==> config.mk <==
export PLATFORM = asap7
export DESIGN_NAME = instruction_loader_flat
export DESIGN_NICKNAME = d
export VERILOG_FILES = /design/src/rtl/instruction_loader_if.sv /design/src/rtl/instruction_loader.sv /design/src/flat_wrapper.sv
export SDC_FILE = /design/constraint.sdc
export NUM_CORES = 1
export LEC_CHECK = 0
export ABC_AREA = 1
export BUFFER_PORTS_ARGS = -buffer_cell BUFx2_ASAP7_75t_R
export CORE_ASPECT_RATIO = 0.8
export CORE_MARGIN = 3
export CORE_UTILIZATION = 40
export CORNER = WC
export DETAILED_ROUTE_END_ITERATION = 7
export SLEW_MARGIN = 20
export SYNTH_ARGS = -nofsm -noshare
export SYNTH_HDL_FRONTEND = slang
export SYNTH_SLANG_ARGS = --single-unit
==> constraint.sdc <==
# times in ps, capacitances in fF
create_clock -name i_clk -period 460 [get_ports i_clk]
set_input_delay 92 -clock i_clk [delete_from_list [all_inputs] [get_ports i_clk]]
set_output_delay 92 -clock i_clk [all_outputs]
set_load 0.5 [all_outputs]
==> src/rtl/instruction_loader_if.sv <==
// Byte-stream and memory-write-port bundle for the instruction loader.
// The master side is the loader; the slave side is the environment
// (byte source, instruction memory and debug unit).
interface instruction_loader_if #(
  parameter int PC_WIDTH = 9,
  parameter int NB_WIDTH = 32
);
  logic                i_start;
  logic [7:0]          i_rx_data;
  logic                i_rx_valid;
  logic                o_rx_ready;
  logic                o_write_enable;
  logic [PC_WIDTH-1:0] o_address;
  logic [NB_WIDTH-1:0] o_write_data;
  logic                o_busy;
  logic                o_done;
  logic                o_overflow;
  logic [PC_WIDTH:0]   o_word_count;

  modport master (
    input  i_start, i_rx_data, i_rx_valid,
    output o_rx_ready, o_write_enable, o_address, o_write_data,
           o_busy, o_done, o_overflow, o_word_count
  );

  modport slave (
    output i_start, i_rx_data, i_rx_valid,
    input  o_rx_ready, o_write_enable, o_address, o_write_data,
           o_busy, o_done, o_overflow, o_word_count
  );
endinterface

==> src/rtl/instruction_loader.sv <==
// Packs a big-endian byte stream into 32-bit instruction words and writes
// them to sequential instruction memory addresses starting at 0. Loading
// ends on the HALT word (which is itself written) or when the last memory
// slot has been written, whichever comes first.
//
// state | meaning
// IDLE  | waiting for the first start pulse after reset
// RECV  | accepting bytes, assembling the current word
// WRITE | single-cycle write strobe for the assembled word
// DONE  | load finished, status held until the next start
module instruction_loader #(
  parameter int          PC_WIDTH  = 9,
  parameter int          NB_WIDTH  = 32,
  parameter logic [31:0] HALT_WORD = 32'hFFFFFFFF
) (
  input logic                 i_clk,
  input logic                 i_reset,
  instruction_loader_if.master bus
);

  typedef enum logic [1:0] {IDLE, RECV, WRITE, DONE} state_t;

  localparam logic [PC_WIDTH-1:0] LAST_ADDR = '1;

  state_t              state, state_next;
  logic [1:0]          byte_cnt, byte_cnt_next;
  logic [NB_WIDTH-1:0] word_buf, word_buf_next, packed_word;
  logic [NB_WIDTH-1:0] wdata_next;
  logic [PC_WIDTH-1:0] addr_next;
  logic [PC_WIDTH:0]   count_next;
  logic                overflow_next;
  logic                accept;

  assign accept      = (state == RECV) && bus.i_rx_valid && bus.o_rx_ready;
  assign packed_word = {word_buf[NB_WIDTH-9:0], bus.i_rx_data};

  // Next-state and next-register values; outputs are registered from these
  always_comb begin
    state_next    = state;
    byte_cnt_next = byte_cnt;
    word_buf_next = word_buf;
    wdata_next    = bus.o_write_data;
    addr_next     = bus.o_address;
    count_next    = bus.o_word_count;
    overflow_next = bus.o_overflow;
    case (state)
      IDLE, DONE: begin
        if (bus.i_start) begin
          state_next    = RECV;
          addr_next     = '0;
          count_next    = '0;
          byte_cnt_next = '0;
          word_buf_next = '0;
          overflow_next = 1'b0;
        end
      end
      RECV: begin
        if (accept) begin
          // shifting left leaves the first byte in the top lane
          word_buf_next = packed_word;
          byte_cnt_next = byte_cnt + 2'd1;
          if (byte_cnt == 2'd3) begin
            state_next = WRITE;
            wdata_next = packed_word;
            count_next = bus.o_word_count + (PC_WIDTH+1)'(1);
          end
        end
      end
      WRITE: begin
        if (bus.o_write_data == HALT_WORD) begin
          state_next    = DONE;
          overflow_next = 1'b0;
        end else if (bus.o_address == LAST_ADDR) begin
          // never wrap: the last slot ends the load as an overflow
          state_next    = DONE;
          overflow_next = 1'b1;
        end else begin
          state_next = RECV;
          addr_next  = bus.o_address + PC_WIDTH'(1);
        end
      end
      default: state_next = IDLE;
    endcase
  end

  // State register plus registered outputs derived from the next state
  always_ff @(posedge i_clk) begin
    if (i_reset) begin
      state              <= IDLE;
      byte_cnt           <= '0;
      word_buf           <= '0;
      bus.o_rx_ready     <= 1'b0;
      bus.o_write_enable <= 1'b0;
      bus.o_address      <= '0;
      bus.o_write_data   <= '0;
      bus.o_busy         <= 1'b0;
      bus.o_done         <= 1'b0;
      bus.o_overflow     <= 1'b0;
      bus.o_word_count   <= '0;
    end else begin
      state              <= state_next;
      byte_cnt           <= byte_cnt_next;
      word_buf           <= word_buf_next;
      bus.o_rx_ready     <= (state_next == RECV);
      bus.o_write_enable <= (state_next == WRITE);
      bus.o_address      <= addr_next;
      bus.o_write_data   <= wdata_next;
      bus.o_busy         <= (state_next == RECV) || (state_next == WRITE);
      bus.o_done         <= (state_next == DONE);
      bus.o_overflow     <= overflow_next;
      bus.o_word_count   <= count_next;
    end
  end

endmodule

==> src/flat_wrapper.sv <==
// flat-port wrapper written by rule: the top's interface ports become plain ports
module instruction_loader_flat 
#(
  parameter int          PC_WIDTH  = 9,
  parameter int          NB_WIDTH  = 32,
  parameter logic [31:0] HALT_WORD = 32'hFFFFFFFF
)
  (i_clk, i_reset, bus_i_start, bus_i_rx_data, bus_i_rx_valid, bus_o_rx_ready, bus_o_write_enable, bus_o_address, bus_o_write_data, bus_o_busy, bus_o_done, bus_o_overflow, bus_o_word_count);
  instruction_loader_if #(.PC_WIDTH(PC_WIDTH), .NB_WIDTH(NB_WIDTH)) bus_i ();
  input logic i_clk;
  input logic i_reset;
  input wire logic [$bits(bus_i.i_start)-1:0] bus_i_start;
  input wire logic [$bits(bus_i.i_rx_data)-1:0] bus_i_rx_data;
  input wire logic [$bits(bus_i.i_rx_valid)-1:0] bus_i_rx_valid;
  output wire logic [$bits(bus_i.o_rx_ready)-1:0] bus_o_rx_ready;
  output wire logic [$bits(bus_i.o_write_enable)-1:0] bus_o_write_enable;
  output wire logic [$bits(bus_i.o_address)-1:0] bus_o_address;
  output wire logic [$bits(bus_i.o_write_data)-1:0] bus_o_write_data;
  output wire logic [$bits(bus_i.o_busy)-1:0] bus_o_busy;
  output wire logic [$bits(bus_i.o_done)-1:0] bus_o_done;
  output wire logic [$bits(bus_i.o_overflow)-1:0] bus_o_overflow;
  output wire logic [$bits(bus_i.o_word_count)-1:0] bus_o_word_count;
  assign bus_i.i_start = bus_i_start;
  assign bus_i.i_rx_data = bus_i_rx_data;
  assign bus_i.i_rx_valid = bus_i_rx_valid;
  assign bus_o_rx_ready = bus_i.o_rx_ready;
  assign bus_o_write_enable = bus_i.o_write_enable;
  assign bus_o_address = bus_i.o_address;
  assign bus_o_write_data = bus_i.o_write_data;
  assign bus_o_busy = bus_i.o_busy;
  assign bus_o_done = bus_i.o_done;
  assign bus_o_overflow = bus_i.o_overflow;
  assign bus_o_word_count = bus_i.o_word_count;
  instruction_loader #(.PC_WIDTH(PC_WIDTH), .NB_WIDTH(NB_WIDTH), .HALT_WORD(HALT_WORD)) u_core (.i_clk(i_clk), .i_reset(i_reset), .bus(bus_i));
endmodule
# [Word-level counts from Yosys, hierarchy flattened]
# Cells that the tools add are included.
[totals] in_bits=12 word_cells=65 reg_bits=84 output_inout_bits=56
[classes] n_eq_ne=15 muxes=24 n_reduce_logical=12 add_sub_neg=3
[ops] operator="$mux W24" count=2
[ops] operator="$pmux W24 S2" count=1
[ops] operator="$eq A32 B32 Y1 const B" count=1
[ops] operator="$mux W10" count=3
[ops] operator="$mux W9" count=3
[ops] operator="$pmux W10 S2" count=1
[ops] operator="$pmux W9 S2" count=1
[ops] operator="$mux W2" count=7
[ops] operator="$add A10 B1 Y10 const B" count=1
[ops] operator="$eq A2 B2 Y1 const B" count=5
[ops] operator="$add A9 B1 Y9 const B" count=1
[ops] operator="$eq A9 B9 Y1 const B" count=1
[ops] operator="$reduce_and A3 Y1" count=3
[ops] operator="$ne A2 B2 Y1 const B" count=4
[ops] operator="$reduce_and A4 Y1" count=2
[ops] operator="$pmux W2 S3" count=1
[ops] operator="$eq A2 B1 Y1 const B" count=2
[ops] operator="$pmux W2 S2" count=1
[ops] operator="$reduce_bool A2 Y1" count=2
[ops] operator="$mux W1" count=3
[ops] operator="$ne A3 B1 Y1 const B" count=1
[ops] operator="$add A2 B1 Y2 const B" count=1
[ops] operator="$logic_and A1 B1 Y1" count=2
[ops] operator="$logic_not A2 Y1" count=1
[ops] operator="4 further kinds" count=4

# [Longest topological paths before layout]
# Gate-level depths: netlist of the first run.
[depth] word_depth=7 ltp_mapped=10

# [Worst setup path after synthesis of the first run]
# Ideal clock, no wire load.
[synth_path] path_type="register to register" startpoint="register, netlist name u_core.bus.o_address[1]" endpoint="register, netlist name u_core.bus.o_address[4]" arrival_time_ps=402.0 period_less_slack_ps=431.9 setup_slack_ps=28.1 path_stages_with_launch=10 required_ps=430.1 setup_time_ps=29.9 path_cell_list="DFFHQNx1 -> NOR2x2 -> NAND2x2 -> NOR2x2 -> AND3x2 -> OAI21x1 -> NAND2x2 -> BUFx6f -> AND2x4 -> NOR2x2"
[synth_between] elab_chain_cells=4 elab_cells_between_ends=7 cone_classes="add/sub (1); eq/ne (2); mux (3); reduce/logical (1)"
[synth_rtl] item="$add A9 B1 Y9" line_no="instruction_loader.sv:79" text="addr_next = bus.o_address + PC_WIDTH'(1);"
[synth_rtl] item="$mux W9" line_no="instruction_loader.sv:73" text="end else if (bus.o_address == LAST_ADDR) begin"
[synth_rtl] item="$mux W9" line_no="instruction_loader.sv:70" text="if (bus.o_write_data == HALT_WORD) begin"
[synth_rtl] item="$pmux W9 S2" line_no="instruction_loader.sv:46" text="case (state)"
# Parallel ways exist; a longest one is shown, timed or not. The select of a mux whose other input is x is not followed.
# A chain may end at the register's enable or synchronous reset.

# [Final worst setup path of the first run]
[layout_path] startpoint="register, netlist name u_core.bus.o_address[1]" endpoint="register, netlist name u_core.bus.o_address[2]"
[layout_between] elab_chain_cells=4 elab_cells_between_ends=7 cone_classes="add/sub (1); eq/ne (2); mux (3); reduce/logical (1)"
[layout_rtl] item="$add A9 B1 Y9" line_no="instruction_loader.sv:79"
[layout_rtl] item="$mux W9" line_no="instruction_loader.sv:73"
[layout_rtl] item="$mux W9" line_no="instruction_loader.sv:70"
[layout_rtl] item="$pmux W9 S2" line_no="instruction_loader.sv:46"
# Parallel ways exist; a longest one is shown, timed or not. The select of a mux whose other input is x is not followed.

==> results of run 1 <==
final timing paths:
kind / endpoint / slack [ps] / depth (start not counted)
min: u_core.bus.o_write_data[3]$_SDFFE_PP0P_ / 27 / 2
max reg2reg: u_core.bus.o_address[2]$_SDFFE_PP0P_ / 37 / 8
max: u_core.bus.o_address[2]$_SDFFE_PP0P_ / 37 / 8
min reg2reg: u_core.bus.o_address[8]$_SDFFE_PP0P_ / 79 / 1
cell type report:
type | instances | share of cell area
sequential | 84 | 0.3816
clock inverter | 2 | 0.002271
multi-input combinational | 232 | 0.4006
clock buffer | 13 | 0.02794
tap | 76 | 0.03452
inverter | 97 | 0.06745
timing repair buffer | 74 | 0.08562
cells in the mapped netlist, drive strengths merged, types with 5 or more instances:
cell type  count  area (um^2)
AND3           9       0.8019
AOI21         10        1.166
NAND2         29        2.829
AO22          56        7.348
AO21           7       0.6124
NAND3          8        1.283
DFFHQN        84        24.49
AND2          36        3.324
AOI211         5       0.8748
OAI21          9        1.050
INV           97        4.316
BUF           17        1.341
OA21          13        1.327
NOR2          39        3.762
routing by layer:
layer | GRT usage | up-vias | wire [um]
M3 | 0.07402 | 124 | 470
M5 | 0.007660 | 0 | 22
M7 | 0 | - | 0
M6 | 0 | 0 | 0
M4 | 0.03456 | 37 | 134
M1 | - | 1503 | -
M2 | 0.08890 | 1806 | 470
where the power goes:
part	total, W	internal [W]	switching, W
combinational	0.0000192	0.00000722	0.0000114
sequential	0.000172	0.000171	0.00000116
clock	0.000116	0.0000593	0.0000564
flip-flops by register name (all words and copies together) (netlist names):
name                       cells
u_core.state                   2
u_core.bus.o_address           9
u_core.bus.o_done              1
u_core.bus.o_write_enable      1
u_core.bus.o_rx_ready          1
u_core.bus.o_overflow          1
u_core.word_buf               24
u_core.byte_cnt                2
u_core.bus.o_word_count       10
u_core.bus.o_busy              1
u_core.bus.o_write_data       32
through the flow:
stage	hold WS (ps)	setup WS [ps]	util	area (um^2)
floorplan	75.52	28.10	-	55.87
global placement	77.85	48.26	0.4605	62.26
detailed placement	79.20	40.21	0.4605	62.26
CTS	23.50	36.00	0.4749	64.20
global route	18.91	14.46	0.4749	64.20
finish	26.71	36.75	0.4749	64.20
cells by family (layout without fill, tap and decap cells):
logic type                after synthesis  in the layout  synth area share
AOI/OAI and AO/OA                     101            101            0.2242
xor gates and xnor gates                1              1          0.002871
buffers and inverters                 114            186            0.1013
DFF                                    84             84            0.4384
and+or+nand+nor                       130            130            0.2333
critical path, delay by kind of cell (launching register included):
| family | cells | cell delay, ps |
|---|---|---|
| compound gates | 1 | 37 |
| simple gates | 7 | 253 |
| flops | 1 | 110 |
==> impl_summary.txt, run 1 <==
----------------------------------------------------
[Layout]
  Commonest non-fill, non-tap cells in the layout ... INVx1_ASAP7_75t_R (91), DFFHQNx1_ASAP7_75t_R (84), BUFx2_ASAP7_75t_R (71)
  Number of antenna diodes ... 0
  Fraction of layout instances using a drive strength above 1 ... 0.3167
  Most common cell after layout, fill and taps aside ... INVx1_ASAP7_75t_R
  Seq. cell area ... 24.49 um^2
  Final Non-Filler Cells ... 578
  Multi-input logic area ... 25.72 um^2
  Layout net count ... 510
  Area growth from synthesis to layout ... 14.90%
  Fillers ... 724

[Setup path]
  CP cell instances ... NOR2x2 -> NAND2x2 -> NOR2x2 -> AND3x2 -> OAI21x1 -> NAND2x2 -> AND2x2 -> NOR2x1
  Startpoint of the worst register-to-register path ... u_core.bus.o_address[1]$_SDFFE_PP0P_
  Critical path start-end classification ... flip-flop to flip-flop
  Kind of end point of the critical path ... flip-flop
  Worst Setup Start Kind ... flip-flop
  Maximum fanout along the worst path ... 12
  Arrival time reported for the critical path endpoint ... 495 ps
  Critical path startpoint ... u_core.bus.o_address[1]$_SDFFE_PP0P_
  Master of the slowest instance on the critical path ... DFFHQNx1_ASAP7_75t_R
  Longest individual stage delay on the worst path ... 110 ps
  Required time of the critical path ... 532 ps

[Routing]
  Vias post-DR ... 3470
  Average wire per cell in the routed design ... 1.900 um
  Remaining design rule violation count ... 0
  Total Routed Length ... 1.098 mm
  Iteration-0 DRC count of the detailed router ... 36
  Detailed-router iteration count before antenna repair ... 4
  Post-DRT Antenna Nets ... 0
  Routed vias/inst ... 6.003

[Clocking]
  Cells resized by post-CTS repair ... 0
  Total clock sinks ... 84
  Root buf cell ... BUFx4_ASAP7_75t_R
  Latest clock arrival within the worst-skew pair ... 94 ps
  Clk buf depth ... 2
  Clock Pin Slew Worst Setup and Hold Paths ... 37 ps
  Hold buffer count at CTS ... 0
  Number of buffers inserted during clock tree synthesis ... 9
  CTS tree ... built
  Max H-tree Level ... 3
  Post-CTS setup buffer count ... 0

[Placement]
  IO buf count ... 67
  Routability cong. ... 0.5182
  Instance count after placement with tap cells included ... 563
  HPWL after detailed placement ... 848.8 um

[STA]
  Hold Fails Final Rpt ... 0
  Max-slew violation count ... 0
  Remaining max-slew budget at the tightest pin ... 0.6348
  Final Cycle Share ... 0.9201
  Maximum clock skew at final layout ... 7.133 ps
  Final sum of negative setup slack ... 0 ps
  Count of endpoints failing setup in the final report ... 0
  Maximum operating frequency ... 2363 MHz
  Final min period ... 423.2 ps
  Unrepaired setup endpoints after global routing ... no
  Worst Max-Slew Pin Slew ... 116.9 ps

[Floorplan]
  Die area ... 318.4 um^2
  Chip height ... 16.57 um
  Number of standard-cell rows in the floorplan ... 38
  Core Region ... 135.2 um^2
  Effective utilization at floorplan ... 0.4133
  Number of top-level pins ... 68
  Chip Width ... 19.21 um

[Power]
  Leak Pwr ... 794.8 nW
  Power per cell area ... 4783 nW/um^2
  Maximum vdd drop ... 1911 uV
  Overall power consumption ... 0.0003070 W

[Global routing]
  Via count of the first global-routing pass ... 3258
  Total congestion overflow after global routing ... 0
  Largest net degree at the start of global routing ... 38
  Global-route wire length before repair ... 1.669 mm
  All-Layer GR Usage ... 0.04166

[Yosys]
  Async set-or-reset flop fraction in the synthesized netlist ... 0
  Number of synthesized register bits ... 84
  Combined area of all synthesized cells ... 55.87 um^2
  Primary FF master, synth ... DFFHQNx1_ASAP7_75t_R
  Unique masters post-synth ... 27
  Yosys warnings ... 1
  Synthesized area per cell ... 0.1299 um^2
  Seq/Total Area, Yosys ... 0.4384
  Net count after synthesis ... 442
  Number of instances in the synthesized netlist ... 430

[Min path]
  Min-Delay Startpoint ... bus_i_rx_data[3]
  Class of the most critical hold timing path ... input port to flip-flop

[Run status]
  Status ... completed

[Flow run]
  Max_cap viols ... 0

----------------------------------------------------
Power figures use the tool's default switching activity.
==> run 2, diff against run 1 <==
- CORE_ASPECT_RATIO: 0.8 -> not set
==> run 2 against run 1 <==
- fmax rose by 0.12%
- first-iteration DRC count rose by 31%
- clock skew fell by 0.70 ps
- critical endpoint is now u_core.bus.o_write_data[14]$_SDFFE_PP0P_
- combinational power barely moved
- largest cell class unchanged
- clock-buffer cell count rose by 1
- flip-flop and latch count did not move
- clock power rose by 18%
- highest routed layer unchanged
- routed wire length rose by 1.0%
- via count rose by 1.6%
==> impl_summary.txt, run 2 (synthesized netlist as in run 1, its figures left out) <==
----------------------------------------------------
[Routing]
  Detailed-router iteration count before antenna repair ... 3 (was 4)
  Average wire per cell in the routed design ... 1.886 um (was 1.900 um)
  Routed vias/inst ... 5.995 (was 6.003)
  M3 routed wirelength ... 489 um (was 470 um)
  Wire length on M4 ... 97 um (was 134 um)
  M2 layer wirelength in the final routing ... 461 um (was 470 um)
  Iteration-0 DRC count of the detailed router ... 47 (was 36)
  Post-DRT Antenna Nets ... 0 (unchanged)
  Vias post-DR ... 3525 (was 3470)
  Remaining design rule violation count ... 0 (unchanged)
  Total Routed Length ... 1.109 mm (was 1.098 mm)

[Clocking]
  Hold buffer count at CTS ... 0 (unchanged)
  Number of buffers inserted during clock tree synthesis ... 9 (unchanged)
  Clk buf depth ... 2 (unchanged)
  Clock Pin Slew Worst Setup and Hold Paths ... 40 ps (was 37 ps)
  Total clock sinks ... 84 (unchanged)
  Latest clock arrival within the worst-skew pair ... 96 ps (was 94 ps)
  Root buf cell ... BUFx4_ASAP7_75t_R (unchanged)
  Cells resized by post-CTS repair ... 0 (unchanged)
  Post-CTS setup buffer count ... 0 (unchanged)
  Max H-tree Level ... 3 (unchanged)
  CTS tree ... built (unchanged)

[Placement]
  Instance count after placement with tap cells included ... 572 (was 563)
  IO buf count ... 67 (unchanged)
  HPWL after detailed placement ... 856.3 um (was 848.8 um)
  Routability cong. ... 0.5094 (was 0.5182)
  Placed instance area ... 62.49 um^2 (was 62.26 um^2)

[Layout]
  Most common cell after layout, fill and taps aside ... INVx1_ASAP7_75t_R (unchanged)
  Final design instance area without fill ... 64.88 um^2 (was 64.20 um^2)
  Register bank with the most flops ... u_core.bus.o_write_data (unchanged)
  Largest registers ... u_core.bus.o_write_data (32), u_core.word_buf (24), u_core.bus.o_word_count (10) (unchanged)
  Fillers ... 717 (was 724)
  Fraction of layout instances using a drive strength above 1 ... 0.3194 (was 0.3167)
  Seq. cell area ... 24.49 um^2 (unchanged)
  Number of antenna diodes ... 0 (unchanged)
  Number of flip-flops under the largest register name ... 32 (unchanged)
  Area growth from synthesis to layout ... 16.13% (was 14.90%)
  Layout net count ... 511 (was 510)
  Multi-input logic area ... 25.72 um^2 (unchanged)
  Commonest non-fill, non-tap cells in the layout ... INVx1_ASAP7_75t_R (91), DFFHQNx1_ASAP7_75t_R (84), BUFx2_ASAP7_75t_R (74) (was INVx1_ASAP7_75t_R (91), DFFHQNx1_ASAP7_75t_R (84), BUFx2_ASAP7_75t_R (71))
  Final Non-Filler Cells ... 588 (was 578)

[Setup path]
  Critical path start-end classification ... flip-flop to flip-flop (unchanged)
  Maximum fanout along the worst path ... 20 (was 12)
  Arrival time reported for the critical path endpoint ... 497 ps (was 495 ps)
  Worst Setup Start Kind ... flip-flop (unchanged)
  Required time of the critical path ... 534 ps (was 532 ps)
  Kind of end point of the critical path ... flip-flop (unchanged)

[STA]
  Maximum clock skew at final layout ... 6.432 ps (was 7.133 ps)
  Worst Max-Slew Pin Slew ... 128.2 ps (was 116.9 ps)
  Max-slew violation count ... 0 (unchanged)
  Hold Fails Final Rpt ... 0 (unchanged)
  Count of endpoints failing setup in the final report ... 0 (unchanged)
  Maximum operating frequency ... 2365 MHz (was 2363 MHz)
  Final min period ... 422.7 ps (was 423.2 ps)
  Remaining max-slew budget at the tightest pin ... 0.5994 (was 0.6348)
  Final sum of negative setup slack ... 0 ps (unchanged)
  Final Cycle Share ... 0.9190 (was 0.9201)
  Unrepaired setup endpoints after global routing ... no (unchanged)

[Flow run]
  Max_cap viols ... 0 (unchanged)

[Floorplan]
  Number of standard-cell rows in the floorplan ... 42 (was 38)
  Chip Width ... 17.82 um (was 19.21 um)
  Number of top-level pins ... 68 (unchanged)
  Chip height ... 17.82 um (was 16.57 um)
  Effective utilization at floorplan ... 0.4185 (was 0.4133)
  Die area ... 317.5 um^2 (was 318.4 um^2)
  Core Region ... 133.5 um^2 (was 135.2 um^2)

[Power]
  Power per cell area ... 5051 nW/um^2 (was 4783 nW/um^2)
  Maximum vdd drop ... 1875 uV (was 1911 uV)
  Leak Pwr ... 804.3 nW (was 794.8 nW)

[Global routing]
  Total congestion overflow after global routing ... 0 (unchanged)
  All-Layer GR Usage ... 0.04316 (was 0.04166)
  Global-route wire length before repair ... 1.723 mm (was 1.669 mm)
  Via count of the first global-routing pass ... 3445 (was 3258)
  Largest net degree at the start of global routing ... 35 (was 38)

[Min path]
  Class of the most critical hold timing path ... input port to flip-flop (unchanged)

[Run status]
  Status ... completed (unchanged)

----------------------------------------------------
## run 2: layer usage
metal	track usage	share of wire	vias up
M2	0.08907	0.42	1854
M1	-	-	1506
M6	0	0	0
M7	0	0	-
M5	0.02199	0.054	0
M3	0.07919	0.44	115
M4	0.02182	0.087	50
## run 2: final cells by class
cell class	count	area share
Clock buffer	14	0.03371
Tap cell	84	0.03775
Timing Repair Buffer	75	0.08472
Inverter	97	0.06674
Sequential cell	84	0.3775
Multi-Input combinational cell	232	0.3964
Clock inverter	2	0.003146
## run 2: power breakdown
part	switching, W	internal, W	leakage (nW)
Combinational	0.0000113	0.00000716	546
Sequential	0.00000116	0.000171	213
Clock	0.0000610	0.0000757	45.3
## run 2: worst max-delay path, stage by stage, from the launching register on
cell and delay (ps):
DFFHQNx1_ASAP7_75t_R 91, INVx1_ASAP7_75t_R 33, NAND2x1_ASAP7_75t_R 32, OR3x1_ASAP7_75t_R 52, NOR2x2_ASAP7_75t_R 34, NOR2x1_ASAP7_75t_R 29
BUFx2_ASAP7_75t_R 71, AO22x1_ASAP7_75t_R 55
## run 2: path summary, 6_finish.rpt
check                                        from                                       end  slack (ps)  cells after the start
max                    u_core.state[0]$_SDFF_PP0_  u_core.bus.o_write_data[14]$_SDFFE_PP0P_          37                      7
min                              bus_i_rx_data[2]   u_core.bus.o_write_data[2]$_SDFFE_PP0P_          25                      2
max reg2reg            u_core.state[0]$_SDFF_PP0_  u_core.bus.o_write_data[14]$_SDFFE_PP0P_          37                      7
min reg2reg  u_core.bus.o_address[8]$_SDFFE_PP0P_      u_core.bus.o_address[8]$_SDFFE_PP0P_          78                      1
## run 2: stage by stage
| step | worst slack [ps] | hold WS (ps) | util | power, W |
|---|---|---|---|---|
| floorplan | 28.10 | 75.52 | - | 0.0001948 |
| global placement | 48.22 | 77.69 | 0.4681 | 0.0001985 |
| detailed placement | 41.01 | 78.29 | 0.4681 | 0.0001986 |
| CTS | 37.04 | 20.83 | 0.4860 | 0.0003299 |
| global route | 19.33 | 16.99 | 0.4860 | 0.0003366 |
| finish | 37.25 | 24.57 | 0.4860 | 0.0003277 |
==> run 3, diff against run 2 <==
- HOLD_SLACK_MARGIN: not set -> 3.0
- RECOVER_POWER: not set -> 50
==> run 3 against run 2 <==
- fmax down 0.33%
- largest cell class unchanged
- hold slack hardly changed
- critical path type unchanged
- register-to-register slack barely moved
==> impl_summary.txt, run 3 (synthesized netlist as in run 1, its figures left out) <==
----------------------------------------------------
[Global routing]
  Largest net degree at the start of global routing ... 35 (unchanged)
  All-Layer GR Usage ... 0.04316 (unchanged)
  Total congestion overflow after global routing ... 0 (unchanged)
  Global-route wire length before repair ... 1.723 mm (unchanged)
  Via count of the first global-routing pass ... 3445 (unchanged)

[Layout]
  Fillers ... 716 (was 717)
  Most common cell after layout, fill and taps aside ... INVx1_ASAP7_75t_R (unchanged)
  Final Non-Filler Cells ... 588 (unchanged)
  Fraction of layout instances using a drive strength above 1 ... 0.3095 (was 0.3194)
  Layout net count ... 511 (unchanged)
  Register bank with the most flops ... u_core.bus.o_write_data (unchanged)
  Commonest non-fill, non-tap cells in the layout ... INVx1_ASAP7_75t_R (95), DFFHQNx1_ASAP7_75t_R (84), BUFx2_ASAP7_75t_R (75) (was INVx1_ASAP7_75t_R (91), DFFHQNx1_ASAP7_75t_R (84), BUFx2_ASAP7_75t_R (74))
  Number of flip-flops under the largest register name ... 32 (unchanged)
  Largest registers ... u_core.bus.o_write_data (32), u_core.word_buf (24), u_core.bus.o_word_count (10) (unchanged)
  Area growth from synthesis to layout ... 15.97% (was 16.13%)
  Multi-input logic area ... 25.70 um^2 (was 25.72 um^2)
  Seq. cell area ... 24.49 um^2 (unchanged)
  Number of antenna diodes ... 0 (unchanged)
  Core utilization of the finished layout ... 0.4854 (was 0.4860)

[Floorplan]
  Effective utilization at floorplan ... 0.4185 (unchanged)
  Chip Width ... 17.82 um (unchanged)
  Number of top-level pins ... 68 (unchanged)
  Core Region ... 133.5 um^2 (unchanged)
  Chip height ... 17.82 um (unchanged)
  Number of standard-cell rows in the floorplan ... 42 (unchanged)
  Die area ... 317.5 um^2 (unchanged)

[Min path]
  Cell depth of the worst min-delay path ... 2 (unchanged)
  Class of the most critical hold timing path ... input port to flip-flop (unchanged)
  Min-Delay Startpoint ... bus_i_rx_data[2] (unchanged)

[Run status]
  Status ... completed (unchanged)

[Setup path]
  CP cell instances ... NOR2x2 -> NAND2x2 -> NOR2x2 -> AND3x1 -> OAI21x1 -> NAND2x2 -> AND2x4 -> NOR2x2 (was INVx1 -> NAND2x1 -> OR3x1 -> NOR2x2 -> NOR2x1 -> BUFx2 -> AO22x1)
  Number of buffer and inverter stages on the critical path ... 0 (was 2)
  Cell occurring most often along the worst timing path ... NOR2x2_ASAP7_75t_R
  Critical Path Stages ... 8 (was 7)
  Required time of the critical path ... 535 ps (was 534 ps)
  R2R cell count ... 8 (was 7)
  Startpoint of the worst register-to-register path ... u_core.bus.o_address[1]$_SDFFE_PP0P_ (was u_core.state[0]$_SDFF_PP0_)
  Kind of end point of the critical path ... flip-flop (unchanged)
  Critical path start-end classification ... flip-flop to flip-flop (unchanged)
  Worst Setup Start Kind ... flip-flop (unchanged)
  Arrival time reported for the critical path endpoint ... 499 ps (was 497 ps)
  Maximum fanout along the worst path ... 12 (was 20)
  Gate family responsible for the most delay along the worst path ... simple AND/OR/NAND/NOR gates (unchanged)
  Longest individual stage delay on the worst path ... 111 ps (was 91 ps)
  Critical path startpoint ... u_core.bus.o_address[1]$_SDFFE_PP0P_ (was u_core.state[0]$_SDFF_PP0_)
  Master of the slowest instance on the critical path ... DFFHQNx1_ASAP7_75t_R (unchanged)

[Clocking]
  Cells resized by post-CTS repair ... 0 (unchanged)
  Total clock sinks ... 84 (unchanged)
  Max H-tree Level ... 3 (unchanged)
  Post-CTS setup buffer count ... 0 (unchanged)
  Latest clock arrival within the worst-skew pair ... 96 ps (about the same)
  Clk buf depth ... 2 (unchanged)
  Number of buffers inserted during clock tree synthesis ... 9 (unchanged)
  Clock Pin Slew Worst Setup and Hold Paths ... 40 ps (about the same)
  CTS tree ... built (unchanged)
  Root buf cell ... BUFx4_ASAP7_75t_R (unchanged)
  Hold buffer count at CTS ... 0 (unchanged)

[Routing]
  Total Routed Length ... 1.109 mm (unchanged)
  Vias post-DR ... 3526 (was 3525)
  Average wire per cell in the routed design ... 1.886 um (unchanged)
  Routed vias/inst ... 5.997 (was 5.995)
  Remaining design rule violation count ... 0 (unchanged)
  Post-DRT Antenna Nets ... 0 (unchanged)
  Detailed-router iteration count before antenna repair ... 3 (unchanged)
  Iteration-0 DRC count of the detailed router ... 47 (unchanged)

[Placement]
  HPWL after detailed placement ... 856.3 um (unchanged)
  IO buf count ... 67 (unchanged)
  Routability cong. ... 0.5094 (unchanged)
  Instance count after placement with tap cells included ... 572 (unchanged)

[STA]
  Final Cycle Share ... 0.9221 (was 0.9190)
  Maximum clock skew at final layout ... 6.441 ps (was 6.432 ps)
  Count of endpoints failing setup in the final report ... 0 (unchanged)
  Max-slew violation count ... 0 (unchanged)
  Remaining max-slew budget at the tightest pin ... 0.5994 (unchanged)
  Unrepaired setup endpoints after global routing ... no (unchanged)
  Worst Max-Slew Pin Slew ... 128.2 ps (unchanged)
  Final sum of negative setup slack ... 0 ps (unchanged)
  Maximum operating frequency ... 2358 MHz (was 2365 MHz)
  Final min period ... 424.2 ps (was 422.7 ps)
  Hold Fails Final Rpt ... 0 (unchanged)

[Flow run]
  Max_cap viols ... 0 (unchanged)

[Power]
  Leak Pwr ... 798.7 nW (was 804.3 nW)
  Power per cell area ... 5057 nW/um^2 (was 5051 nW/um^2)
  Maximum vdd drop ... 1875 uV (about the same)

----------------------------------------------------
-- run 3: path summary, 6_finish.rpt --
check | endpoint | slack, ps
max | u_core.bus.o_address[4]$_SDFFE_PP0P_ | 36
min reg2reg | u_core.bus.o_address[8]$_SDFFE_PP0P_ | 78
min | u_core.bus.o_write_data[2]$_SDFFE_PP0P_ | 25
max reg2reg | u_core.bus.o_address[4]$_SDFFE_PP0P_ | 36
-- run 3: power breakdown --
part	total [W]	switching (W)	internal [W]	leakage [nW]
Sequential	0.000172	0.00000113	0.000171	213
Clock	0.000137	0.0000610	0.0000757	45.3
Combinational	0.0000190	0.0000113	0.00000712	541
Total	0.000328	0.0000734	0.000253	799
-- run 3: layout make-up --
type,instances,share of cell area
Multi-Input combinational cell,232,0.3967
Timing Repair Buffer,75,0.08461
Clock inverter,2,0.003150
Tap cell,84,0.03780
Sequential cell,84,0.3780
Inverter,97,0.06593
Clock buffer,14,0.03375
-- run 3: per-stage QoR --
stage	hold WS (ps)	worst slack (ps)	instance area [um^2]	total power, W
detailed placement	78.29	41.01	62.49	0.0001986
global placement	77.69	48.22	62.49	0.0001985
finish	24.58	35.85	64.79	0.0003276
CTS	20.83	37.04	64.88	0.0003299
floorplan	75.52	28.10	55.87	0.0001948
global route	16.99	16.05	64.79	0.0003365
-- run 3: worst register-to-register path: stages, from the launching register on --
cell	delay, ps
DFFHQNx1_ASAP7_75t_R	111
NOR2x2_ASAP7_75t_R	38
NAND2x2_ASAP7_75t_R	39
NOR2x2_ASAP7_75t_R	28
AND3x1_ASAP7_75t_R	37
OAI21x1_ASAP7_75t_R	41
NAND2x2_ASAP7_75t_R	50
AND2x4_ASAP7_75t_R	47
NOR2x2_ASAP7_75t_R	14
-- run 3: per-layer routing --
metal | GRT usage | vias up | routed length [um]
M6 | 0 | 0 | 0
M1 | - | 1506 | -
M4 | 0.02182 | 50 | 96
M2 | 0.08907 | 1858 | 463
M3 | 0.07919 | 112 | 489
M7 | 0 | - | 0
M5 | 0.02199 | 0 | 60
